--- config.mk ---
export PLATFORM = asap7
export DESIGN_NAME = fp_int_operand_feeder
export DESIGN_NICKNAME = d
export VERILOG_FILES = /design/src/rtl/fp_int_operand_feeder.sv
export SDC_FILE = /design/constraint.sdc
export NUM_CORES = 1
export LEC_CHECK = 0
export BUFFER_PORTS_ARGS = -buffer_cell BUFx3_ASAP7_75t_R
export CAP_MARGIN = 25
export CORE_MARGIN = 0.75
export CORE_UTILIZATION = 49
export CORNER = TC
export DETAILED_ROUTE_END_ITERATION = 16
export MAX_ROUTING_LAYER = M5
export PLACE_DENSITY = 0.74
export SLEW_MARGIN = 20
export SYNTH_ARGS = -nofsm -noshare
export SYNTH_HDL_FRONTEND = slang
export SYNTH_SLANG_ARGS = --single-unit
--- constraint.sdc ---
# times in ps, capacitances in fF
create_clock -name clk_i -period 225 [get_ports clk_i]
set_clock_uncertainty 15 [all_clocks]
set_input_delay 22.5 -clock clk_i [delete_from_list [all_inputs] [get_ports clk_i]]
set_output_delay 22.5 -clock clk_i [all_outputs]
set_load 0.5 [all_outputs]
--- src/rtl/fp_int_operand_feeder.sv ---
// Purpose: serialises a packed word of LANES signed ints plus one shared FP operand into (fp, int) pairs for the FP x INT multiplier.
// Latency: a word accepted on edge t presents lane 0 after edge t; throughput one lane per cycle, zero bubble between words.
// Backpressure: valid/ready; all outputs hold bit-stable while out_valid_o & !out_ready_i. Optional FP_INT_FEEDER_PERF_CNT_EN adds stall_cnt_o.
module fp_int_operand_feeder #(
    parameter int FP_WIDTH  = 16,
    parameter int INT_WIDTH = 4,
    parameter int LANES     = 8
) (
    input  logic                       clk_i,
    input  logic                       rst_i,
    input  logic                       in_valid_i,
    output logic                       in_ready_o,
    input  logic [FP_WIDTH-1:0]        in_fp_i,
    input  logic [LANES*INT_WIDTH-1:0] in_int_i,
    input  logic                       in_last_i,
    output logic                       out_valid_o,
    input  logic                       out_ready_i,
    output logic [FP_WIDTH-1:0]        out_fp_o,
    output logic [INT_WIDTH-1:0]       out_int_o,
    output logic                       out_lane_last_o,
    output logic                       out_group_last_o,
    output logic                       busy_o
`ifdef FP_INT_FEEDER_PERF_CNT_EN
    ,
    output logic [31:0]                stall_cnt_o
`endif
);

    localparam int LANE_W = (LANES > 1) ? $clog2(LANES) : 1;
    localparam int WORD_W = LANES * INT_WIDTH;
    localparam logic [LANE_W-1:0] LANE_PENULT = LANE_W'(LANES - 2);

    typedef enum logic {
        ST_IDLE   = 1'b0,
        ST_STREAM = 1'b1
    } state_t;

    state_t              state_q, state_d;
    logic [LANE_W-1:0]   lane_q, lane_d;
    logic [FP_WIDTH-1:0] fp_q, fp_d;
    logic [WORD_W-1:0]   word_q, word_d;
    logic                word_last_q, word_last_d;
    logic                lane_last_q, lane_last_d;
    logic                group_last_q, group_last_d;

    // Handshake qualifiers shared by the FSM and the datapath.
    logic out_xfer;
    logic load_word;
    logic advance_lane;

    // State register; reset drops any held word at once.
    always_ff @(posedge clk_i or posedge rst_i) begin
        if (rst_i) begin
            state_q <= ST_IDLE;
        end else begin
            state_q <= state_d;
        end
    end

    // Next state and handshake outputs. in_ready_o in STREAM is the
    // combinational out_ready_i path that lets the next word load on the
    // same edge the last lane leaves, so back-to-back words have no bubble.
    always_comb begin
        state_d      = state_q;
        in_ready_o   = 1'b0;
        out_valid_o  = 1'b0;
        busy_o       = 1'b0;
        out_xfer     = 1'b0;
        load_word    = 1'b0;
        advance_lane = 1'b0;
        case (state_q)
            ST_IDLE: begin
                in_ready_o = 1'b1;
                if (in_valid_i) begin
                    load_word = 1'b1;
                    state_d   = ST_STREAM;
                end
            end
            ST_STREAM: begin
                out_valid_o = 1'b1;
                busy_o      = 1'b1;
                in_ready_o  = out_ready_i & lane_last_q;
                out_xfer    = out_ready_i;
                if (out_xfer && !lane_last_q) begin
                    advance_lane = 1'b1;
                end else if (out_xfer && in_valid_i) begin
                    load_word = 1'b1;
                end else if (out_xfer) begin
                    state_d = ST_IDLE;
                end
            end
            default: begin
                state_d = ST_IDLE;
            end
        endcase
    end

    // Datapath next values. The word is kept in a shift register so the
    // current lane is always the low slice, and out_int_o is a plain flop
    // output rather than a lane-select mux in front of the multiplier.
    always_comb begin
        lane_d       = lane_q;
        fp_d         = fp_q;
        word_d       = word_q;
        word_last_d  = word_last_q;
        lane_last_d  = lane_last_q;
        group_last_d = group_last_q;
        if (load_word) begin
            lane_d       = '0;
            fp_d         = in_fp_i;
            word_d       = in_int_i;
            word_last_d  = in_last_i;
            lane_last_d  = 1'b0;
            group_last_d = 1'b0;
        end else if (advance_lane) begin
            lane_d       = lane_q + LANE_W'(1);
            word_d       = word_q >> INT_WIDTH;
            lane_last_d  = (lane_q == LANE_PENULT);
            group_last_d = (lane_q == LANE_PENULT) & word_last_q;
        end else if (out_xfer) begin
            // Final lane left with nothing queued behind it: clear the flags
            // so an idle feeder never advertises a stale end-of-group.
            lane_d       = '0;
            lane_last_d  = 1'b0;
            group_last_d = 1'b0;
        end
    end

    // Datapath registers; everything returns to zero on reset.
    always_ff @(posedge clk_i or posedge rst_i) begin
        if (rst_i) begin
            lane_q       <= '0;
            fp_q         <= '0;
            word_q       <= '0;
            word_last_q  <= 1'b0;
            lane_last_q  <= 1'b0;
            group_last_q <= 1'b0;
        end else begin
            lane_q       <= lane_d;
            fp_q         <= fp_d;
            word_q       <= word_d;
            word_last_q  <= word_last_d;
            lane_last_q  <= lane_last_d;
            group_last_q <= group_last_d;
        end
    end

    // Operand outputs straight from flops.
    always_comb begin
        out_fp_o         = fp_q;
        out_int_o        = word_q[INT_WIDTH-1:0];
        out_lane_last_o  = lane_last_q;
        out_group_last_o = group_last_q;
    end

`ifdef FP_INT_FEEDER_PERF_CNT_EN
    logic [31:0] stall_cnt_q, stall_cnt_d;

    // Count cycles where a pair is offered but not taken; saturate at all-ones.
    always_comb begin
        stall_cnt_d = stall_cnt_q;
        if (out_valid_o && !out_ready_i && (stall_cnt_q != 32'hFFFF_FFFF)) begin
            stall_cnt_d = stall_cnt_q + 32'd1;
        end
    end

    // Stall counter register.
    always_ff @(posedge clk_i or posedge rst_i) begin
        if (rst_i) begin
            stall_cnt_q <= '0;
        end else begin
            stall_cnt_q <= stall_cnt_d;
        end
    end

    assign stall_cnt_o = stall_cnt_q;
`endif

endmodule

==> flow_metrics.tcl, run 1 <==
set metrics [dict create \
    status "finished with violations" \
    violations "negative setup slack" \
    drive_above_1_share_pct 54.15 \
    rrSetupSlack_ps -31 \
    crit_top_cell "BUFx6f" \
    reg2reg_depth 7 \
    final_antenna_net_count 0 \
    cts.sinks 55 \
    whs_path_depth 5 \
    cp.arrival_ps 223 \
    synth_most_common_cell "DFFASRHQNx1" \
    power_leakage_nw 54.06 \
    grt_use_total_pct 14.40 \
    r2r_end "out_fp_o[9]" \
    setup-tns-final_ps -1249 \
    critPathLaunchType "flop" \
    dp_slack_ps -11.96 \
    gp_congestion 0.5922 \
    synth_cell_types 24 \
    fin_ws_ps -35.07 \
    grt_use_m2_pct 24.67 \
    core-area_um2 85.26 \
    synthTopCellsByCount "55 x DFFASRHQNx1, 52 x INVx1, 29 x OAI22x1" \
    crit_fanout 2 \
    yosysTopAreaCell "DFFASRHQNx1" \
    endpoint_kind "primary output" \
    use_m4_pct 2.426 \
    syn-mean-instance-area_um2 0.1488 \
    peakVddDrop_uv 6419 \
    grt_max_degree 38 \
    drt_wl_total_um 1076 \
    busiest_layer "M2" \
    areaGrowthSynthToFinish_pct 53.03 \
    dr.pass1.iters 4 \
    slew_viol_final 0 \
    cts_tree "done" \
    die_h_um 10.82 \
    yosysTopAreaCellShare_pct 48.99 \
    placement.io_buffers 77 \
    worstSkewPairLatency_ps 59 \
    htreeDepth 2 \
    grt_pass1_wl_um 1647 \
    wl_per_cell_um 1.730 \
    crit_type "flop to primary output" \
    antennaDiodeCount 0 \
    synth-seq-cells 55 \
    grt_use_m3_pct 24.17 \
    fin_crit_sh_pct 115.6 \
    dr_wl_m4_um 140 \
    hp-class "primary input to flop" \
    fin_crit_ps 260.1 \
    overflow 0 \
    final_area_um2 65.13 \
    cts_buffers 5 \
    viasPerCell 6.400 \
    whs_endpoint "word_q[30]" \
    die_w_um 10.82 \
    grt_pass1_vias 3593 \
    vias 3981 \
    placed_area_um2 52.59 \
    synth.top_cells.by_area "DFFASRHQNx1 49%, OAI22x1 9.9%, AO32x1 7.7%, AO21x2 6.2%, AO21x1 5.3%" \
    cts_buffer_depth 2 \
    holdCritStartpoint "in_int_i[30]" \
    pin_count 78 \
    drt_iter0_markers 163 \
    synth_cells 286 \
    cp_cell_sequence "INVx2 > AO21x2 > BUFx6f > BUFx12f > BUFx6f" \
    dieArea_um2 117.1 \
    rsz0062_at_grt "yes" \
    ys_async_sr_fraction_pct 100.0 \
    drt-m2-wl_um 342 \
    ys_warn_count 1 \
    synth_seq_area_share_pct 48.99 \
    worst_slew_pin_slew_ps 132.9 \
    cp_data_required_time_ps 188 \
    drc 0 \
    synthFlopType "DFFASRHQNx1" \
    max_stage_delay_ps 73 \
    setup_viol 58 \
    slew_headroom_pct 58.47 \
    dp_hpwl_um 588.9 \
    root_buffer "BUFx2" \
    rows 34 \
    r2r_start "out_lane_last_o" \
    power.density_nw_per_um2 19320 \
    nets 606 \
    synth_area_um2 42.56 \
    crit_slowest_cell "DFFASRHQNx1" \
    clkTransAtPathRegs_ps 51 \
    cap_violations 0 \
    max_freq_mhz 3845 \
    start_util_pct 49.91 \
    dr_wl_m3_um 568 \
    hold_viol_final 0 \
    fill_cells 362 \
]
## per-stage QoR
stage / util [%] / total power, mW / hold WS, ps / cells
global route: 76.39 / 1.299 / 4.416 / 622
detailed placement: 61.68 / 1.053 / 25.88 / 470
CTS: 73.55 / 1.228 / -16.72 / 594
finish: 76.39 / 1.258 / 6.513 / 622
global placement: 61.68 / 1.043 / 25.64 / 470
floorplan: - / 0.9211 / 15.40 / 340
## worst max-delay path, delay by kind of cell, from the launching register on
kind | cells | cell delay [ps]
buffers and inverters | 4 | 62
AO/OA/AOI/OAI | 1 | 27
flip-flops | 1 | 73
## layer usage
layer  share of wire [%]  up-vias
M1                     -     1488
M2                    32     2091
M3                    53      365
M4                    13       37
M5                   2.2        0
M6                     0        0
M7                     0        -
## cell usage in the layout (no fill, tap or decap)
cell type and instances:
NAND2x2 4, INVx3 3, NOR2x1 1, BUFx12f 2, OR3x1 1, OR5x1 2
AO21x1 24, NAND2x1 1, NOR2x2 1, OA211x2 1, BUFx6f 14, OAI22x1 29
AND2x2 1, TIEHIx1 55, BUFx2 134, BUFx3 90, AOI211x1 4, OR4x1 1
INVx1 50, AOI21x1 1, DFFASRHQNx1 55, AO32x1 28, AND2x4 2, AO21x2 28
OA21x2 18, INVx2 2, OAI21x1 2
## timing repair
item / 4_1_cts / 5_1_grt
gates resized for setup: 22 / 7
cloned: 5 / 0
pin swaps: 16 / 7
endpoints found under the setup margin: 56 / 58
hold buffers: 101 / 26
setup buffers: 10 / 2
hold endpoints to repair: 73 / 28
## state kept, by name, summed over array words and instances (netlist names)
register	cells
lane_q	3
out_group_last_o	1
word_last_q	1
out_fp_o	16
out_lane_last_o	1
state_q	1
word_q	32
## worst max-delay path by stage
stage	from	end	slack (ps)	cells past startpoint
3_3_place_gp	out_lane_last_o	word_q[28]	-10	5
4_1_cts	out_lane_last_o	in_ready_o	-35	5
6_report	out_lane_last_o	in_ready_o	-35	5
3_5_place_dp	out_lane_last_o	out_fp_o[11]	-12	5
2_1_floorplan	out_lane_last_o	out_group_last_o	-8	4
5_1_grt	out_lane_last_o	in_ready_o	-44	5
## power breakdown
group	internal, mW	switching [mW]
combinational	0.365	0.239
clock	0.0311	0.0923
sequential	0.425	0.106
## cell families after synthesis
kind of cell | synth area share (%)
AO/OA/AOI/OAI | 36.25
other | 0.1028
AND/OR/NAND/NOR | 2.775
flip-flops | 48.99
buffers and inverters | 11.89
## area by class of cell
type	instances	area [µm²]	share of cell area (%)
flip-flops and latches	55	20.85	32.01
repair buffers	234	19.77	30.36
multi-input cells	149	17.16	26.35
tie cells	55	2.406	3.694
inverters	53	2.377	3.649
well taps	68	1.983	3.045
clock buffers	6	0.4374	0.6716
clock inverters	2	0.1458	0.2239
Note: power is estimated with default switching activity, not from simulation.
==> inputs of run 2 (changes only) <==
CTS_CLUSTER_SIZE = 10   (was default)
PLACE_DENSITY = 0.77   (was 0.74)
==> flow_metrics.tcl, run 2 (synthesis results as in run 1) <==
set metrics [dict create \
    die_w_um 10.82 \
    placedCellCount 475 \
    largest_reg_flops 32 \
    die_h_um 10.82 \
    crit_top_cell "BUFx6f" \
    power_leakage_nw 54.45 \
    fill_cells 393 \
    cts.sinks 55 \
    peakVddDrop_uv 6340 \
    worst_slew_pin_slew_ps 148.9 \
    rows 34 \
    max_stage_delay_ps 72 \
    slew_viol_final 0 \
    worstSkewPairLatency_ps 60 \
    fin_ws_ps -34.40 \
    drive_above_1_share_pct 54.14 \
    overflow 0 \
    drt_wl_total_um 1118 \
    cts_buffers 5 \
    clkTransAtPathRegs_ps 49 \
    wl_per_cell_um 1.792 \
    grt_use_total_pct 15.28 \
    status "finished with violations" \
    fin_crit_sh_pct 115.3 \
    hp-class "primary input to flop" \
    power.density_nw_per_um2 19490 \
    htreeDepth 2 \
    vias 3976 \
    grt_pass1_wl_um 1721 \
    path_delay_family "flip-flops" \
    ff_latch_area_um2 20.85 \
    dieArea_um2 117.1 \
    cap_violations 0 \
    areaGrowthSynthToFinish_pct 53.75 \
    dp_hpwl_um 620.6 \
    slew_headroom_pct 53.48 \
    cts_buffer_depth 2 \
    nets 608 \
    critPathLaunchType "flop" \
    grt_max_degree 56 \
    cp_cell_sequence "INVx2 > AO21x2 > BUFx6f > BUFx6f > BUFx6f" \
    grt_pass1_vias 3712 \
    core-area_um2 85.26 \
    crit_type "flop to primary output" \
    max_freq_mhz 3855 \
    cp.arrival_ps 222 \
    final_cell_mix "133 x BUFx2, 88 x BUFx3, 55 x DFFASRHQNx1, 55 x TIEHIx1, 50 x INVx1" \
    cp_data_required_time_ps 188 \
    pin_count 78 \
    fin_crit_ps 259.4 \
    finalNonFillerCells 624 \
    drt_iter0_markers 96 \
    drc 0 \
    gp_congestion 0.6095 \
    final_common_cell "BUFx2" \
    cts_tree "done" \
    setup-tns-final_ps -1183 \
    crit_fanout 2 \
    start_util_pct 49.91 \
    multi_input_area_um2 17.10 \
    hold_viol_final 0 \
    rsz0062_at_grt "yes" \
    violations "negative setup slack" \
    antennaDiodeCount 0 \
    crit_buf_inv 4 \
    endpoint_kind "primary output" \
    crit_slowest_cell "DFFASRHQNx1" \
    regMostFlops "word_q" \
    placement.io_buffers 77 \
    dr.pass1.iters 4 \
    root_buffer "BUFx2" \
    setup_viol 57 \
    viasPerCell 6.372 \
    hold_ws_ps 6.339 \
    final_antenna_net_count 0 \
]
## run 2: cell types whose count changed in the layout (fill, tap and decap cells not counted), sizes merged
cell / before / now
BUF: 240 / 243
INV: 55 / 54
## run 2: layout make-up
class                      count  share of cell area [%]
clock buffer                   7                  0.9804
clock inverter                 1                  0.1337
inverter                      53                   3.632
multi-input combinational    149                   26.14
sequential                    55                   31.86
tap                           68                   3.030
tie                           55                   3.676
timing repair buffer         236                   30.55
## run 2: routing by layer
metal / global-route usage [%] / vias up / wire length [µm]
M1: - / 1492 / -
M7: - / - / 0
M4: 2.997 / 37 / 123
M5: 2.300 / 0 / 29
M3: 26.82 / 303 / 616
M2: 24.39 / 2144 / 348
M6: - / 0 / 0
## run 2: worst paths after layout
path	end	startpoint	depth (start not counted)	slack, ps
worst max-delay path	in_ready_o	out_lane_last_o	5	-34
min in group asynchronous	word_q[30]	rst_i	6	13
worst min-delay path	out_group_last_o	out_ready_i	5	6
worst min register to register	out_group_last_o	out_group_last_o	1	40
worst max register to register	out_fp_o[6]	out_lane_last_o	7	-34
max in group asynchronous	word_q[26]	rst_i	6	136
## run 2: per-stage QoR
stage / power [mW] / instance area (µm²) / setup WS, ps / util, %
3_3_place_gp: 1.050 / 53.14 / -13.57 / 62.33
2_1_floorplan: 0.9211 / 45.13 / -8.275 / -
3_5_place_dp: 1.062 / 53.14 / -17.77 / 62.33
4_1_cts: 1.253 / 63.39 / -32.66 / 74.35
6_report: 1.275 / 65.44 / -34.40 / 76.74
5_1_grt: 1.316 / 65.44 / -43.91 / 76.74
## run 2: what timing repair did
action,4_1_cts,5_1_grt
setup endpoints to repair,54,58
hold buffers,101,25
gates resized for setup,28,5
pin swaps,8,5
gates cloned,7,0
endpoints found under the hold margin,110,25
setup buffers,9,1
## run 2: tightest hold or removal path: cells and delay by family
family          cells  cell delay (ps)
buf+inv             3               49
compound gates      2               33
## run 2: report_power, final
group / total (mW) / leakage, nW / internal, mW / switching (mW)
logic: 0.603 / 44.8 / 0.364 / 0.239
clock network: 0.141 / 0.819 / 0.0481 / 0.0932
registers: 0.531 / 8.82 / 0.425 / 0.105
total: 1.28 / 54.5 / 0.837 / 0.438
==> inputs of run 3 (changes only) <==
CAP_MARGIN = default   (was 25)
CORE_ASPECT_RATIO = 0.75   (was default)
==> flow_metrics.tcl, run 3 (synthesis results as in run 1) <==
set metrics [dict create \
    status "finished with violations" \
    violations "negative setup slack" \
    overflow 0 \
    crit_buf_inv 3 \
    root_buffer "BUFx4" \
    final_common_cell "BUFx2" \
    hp-class "primary input to async pin" \
    cp_cell_sequence "BUFx3 > BUFx6f > OA21x2 > BUFx6f > AO32x1 > AO21x2" \
    power_mw 1.276 \
    fin_crit_ps 248.9 \
    slew_headroom_pct 77.24 \
    cp.arrival_ps 289 \
    setup-tns-final_ps -765.5 \
    dp_hpwl_um 630.7 \
    drt_iter0_markers 84 \
    cts_tree "done" \
    cp_data_required_time_ps 265 \
    die_h_um 9.571 \
    crit_fanout 9 \
    wl_per_cell_um 1.845 \
    max_stage_delay_ps 66 \
    pin_count 78 \
    nets 581 \
    final_antenna_net_count 0 \
    regMostFlops "word_q" \
    core-area_um2 84.14 \
    clkTransAtPathRegs_ps 31 \
    drive_above_1_share_pct 52.17 \
    grt_use_total_pct 15.21 \
    fin_crit_sh_pct 110.6 \
    placement.io_buffers 77 \
    start_util_pct 50.58 \
    grt_pass1_wl_um 1764 \
    grt_max_degree 42 \
    cts_buffers 5 \
    viasPerCell 6.627 \
    power_leakage_nw 54.03 \
    die_w_um 12.26 \
    grt_pass1_vias 3751 \
    gp_congestion 0.6283 \
    endpoint_kind "flop" \
    fin_ws_ps -23.92 \
    hold_ws_ps 1.759 \
    vias 3890 \
    finalNonFillerCells 587 \
    cts_buffer_depth 2 \
    crit_type "flop to flop" \
    hold_viol_final 0 \
    worstSkewPairLatency_ps 59 \
    path_delay_family "compound AO/OA/AOI/OAI gates" \
    critPathLaunchType "flop" \
    antennaDiodeCount 0 \
    drc 0 \
    power.density_nw_per_um2 20100 \
    setup_viol 53 \
    peakVddDrop_uv 8724 \
    rows 29 \
    max_freq_mhz 4017 \
    crit_slowest_cell "DFFASRHQNx1" \
    largest_reg_flops 32 \
    final_area_um2 63.50 \
    rsz0062_at_grt "yes" \
    htreeDepth 2 \
    worst_slew_pin_slew_ps 72.83 \
    placedCellCount 466 \
    dr.pass1.iters 4 \
    cts.sinks 55 \
    fill_cells 366 \
    placed_area_um2 52.77 \
    cap_violations 0 \
    final_cell_mix "99 x BUFx2, 92 x BUFx3, 55 x DFFASRHQNx1, 55 x TIEHIx1, 49 x INVx1" \
    drt_wl_total_um 1083 \
    dieArea_um2 117.4 \
    slew_viol_final 0 \
    areaGrowthSynthToFinish_pct 49.19 \
    crit_top_cell "BUFx6f" \
]
==> run 3: changes by cell type in the layout (fill, tap and decap cells not counted), moves of 4 or more <==
cell     before  now
BUFx4         0    6
BUFx12f       0    4
BUFx6f       20   15
BUFx2       133   99
BUFx3        88   92
==> run 3: repair_timing <==
item / in CTS / in global routing
resized for setup: 27 / 8
hold buffers: 96 / 2
endpoints found under the hold margin: 64 / 2
setup buffers: 9 / 2
gates cloned: 5 / 0
pin swaps: 8 / 12
setup endpoints to repair: 55 / 58
==> run 3: final timing paths <==
check | start | to | slack, ps | cells past startpoint
worst max-delay path | state_q | word_q[10] | -24 | 6
worst min-delay path | rst_i | word_q[30] | 2 | 5
worst max register to register | state_q | word_q[10] | -24 | 6
worst min register to register | out_group_last_o | out_group_last_o | 40 | 1
max in group asynchronous | rst_i | word_q[15] | 159 | 5
min in group clk_i | in_int_i[15] | word_q[15] | 2 | 4
==> run 3: stage by stage <==
step	worst slack, ps	util (%)
global route	-30.57	75.46
floorplan	-8.275	-
detailed placement	-9.312	62.71
CTS	-20.42	74.70
global placement	-5.992	62.71
finish	-23.92	75.46
==> run 3: final cells by class <==
class                           count  area [µm²]  area share [%]
Tie cell                           55       2.406           3.789
Clock inverter                      2      0.1458          0.2296
Clock buffer                        6      0.5832          0.9185
Sequential cell                    55       20.85           32.84
Tap cell                           58       1.691           2.664
Multi-Input combinational cell    148       16.90           26.61
Inverter                           53       2.391           3.766
Timing Repair Buffer              210       18.53           29.18
==> run 3: power by group <==
group	switching (mW)	leakage (nW)	internal, mW
clock network	0.0906	0.819	0.0488
logic	0.236	44.4	0.367
registers	0.107	8.82	0.427
total	0.434	54.0	0.842
==> run 3: routing by layer <==
layer  track usage [%]  routed length [µm]  up-vias
M7                   -                   0        -
M2               25.92                 363     2108
M4               3.429                 124       38
M1                   -                   -     1437
M3               25.18                 568      307
M5               2.103                  26        0
M6                   -                   0        0
==> run 3: worst reg2reg max path: cells and delay by family, from the launching register on <==
kind,cells,stage delay (ps)
buf+inv,3,72
compound gates,3,92
flops,1,66
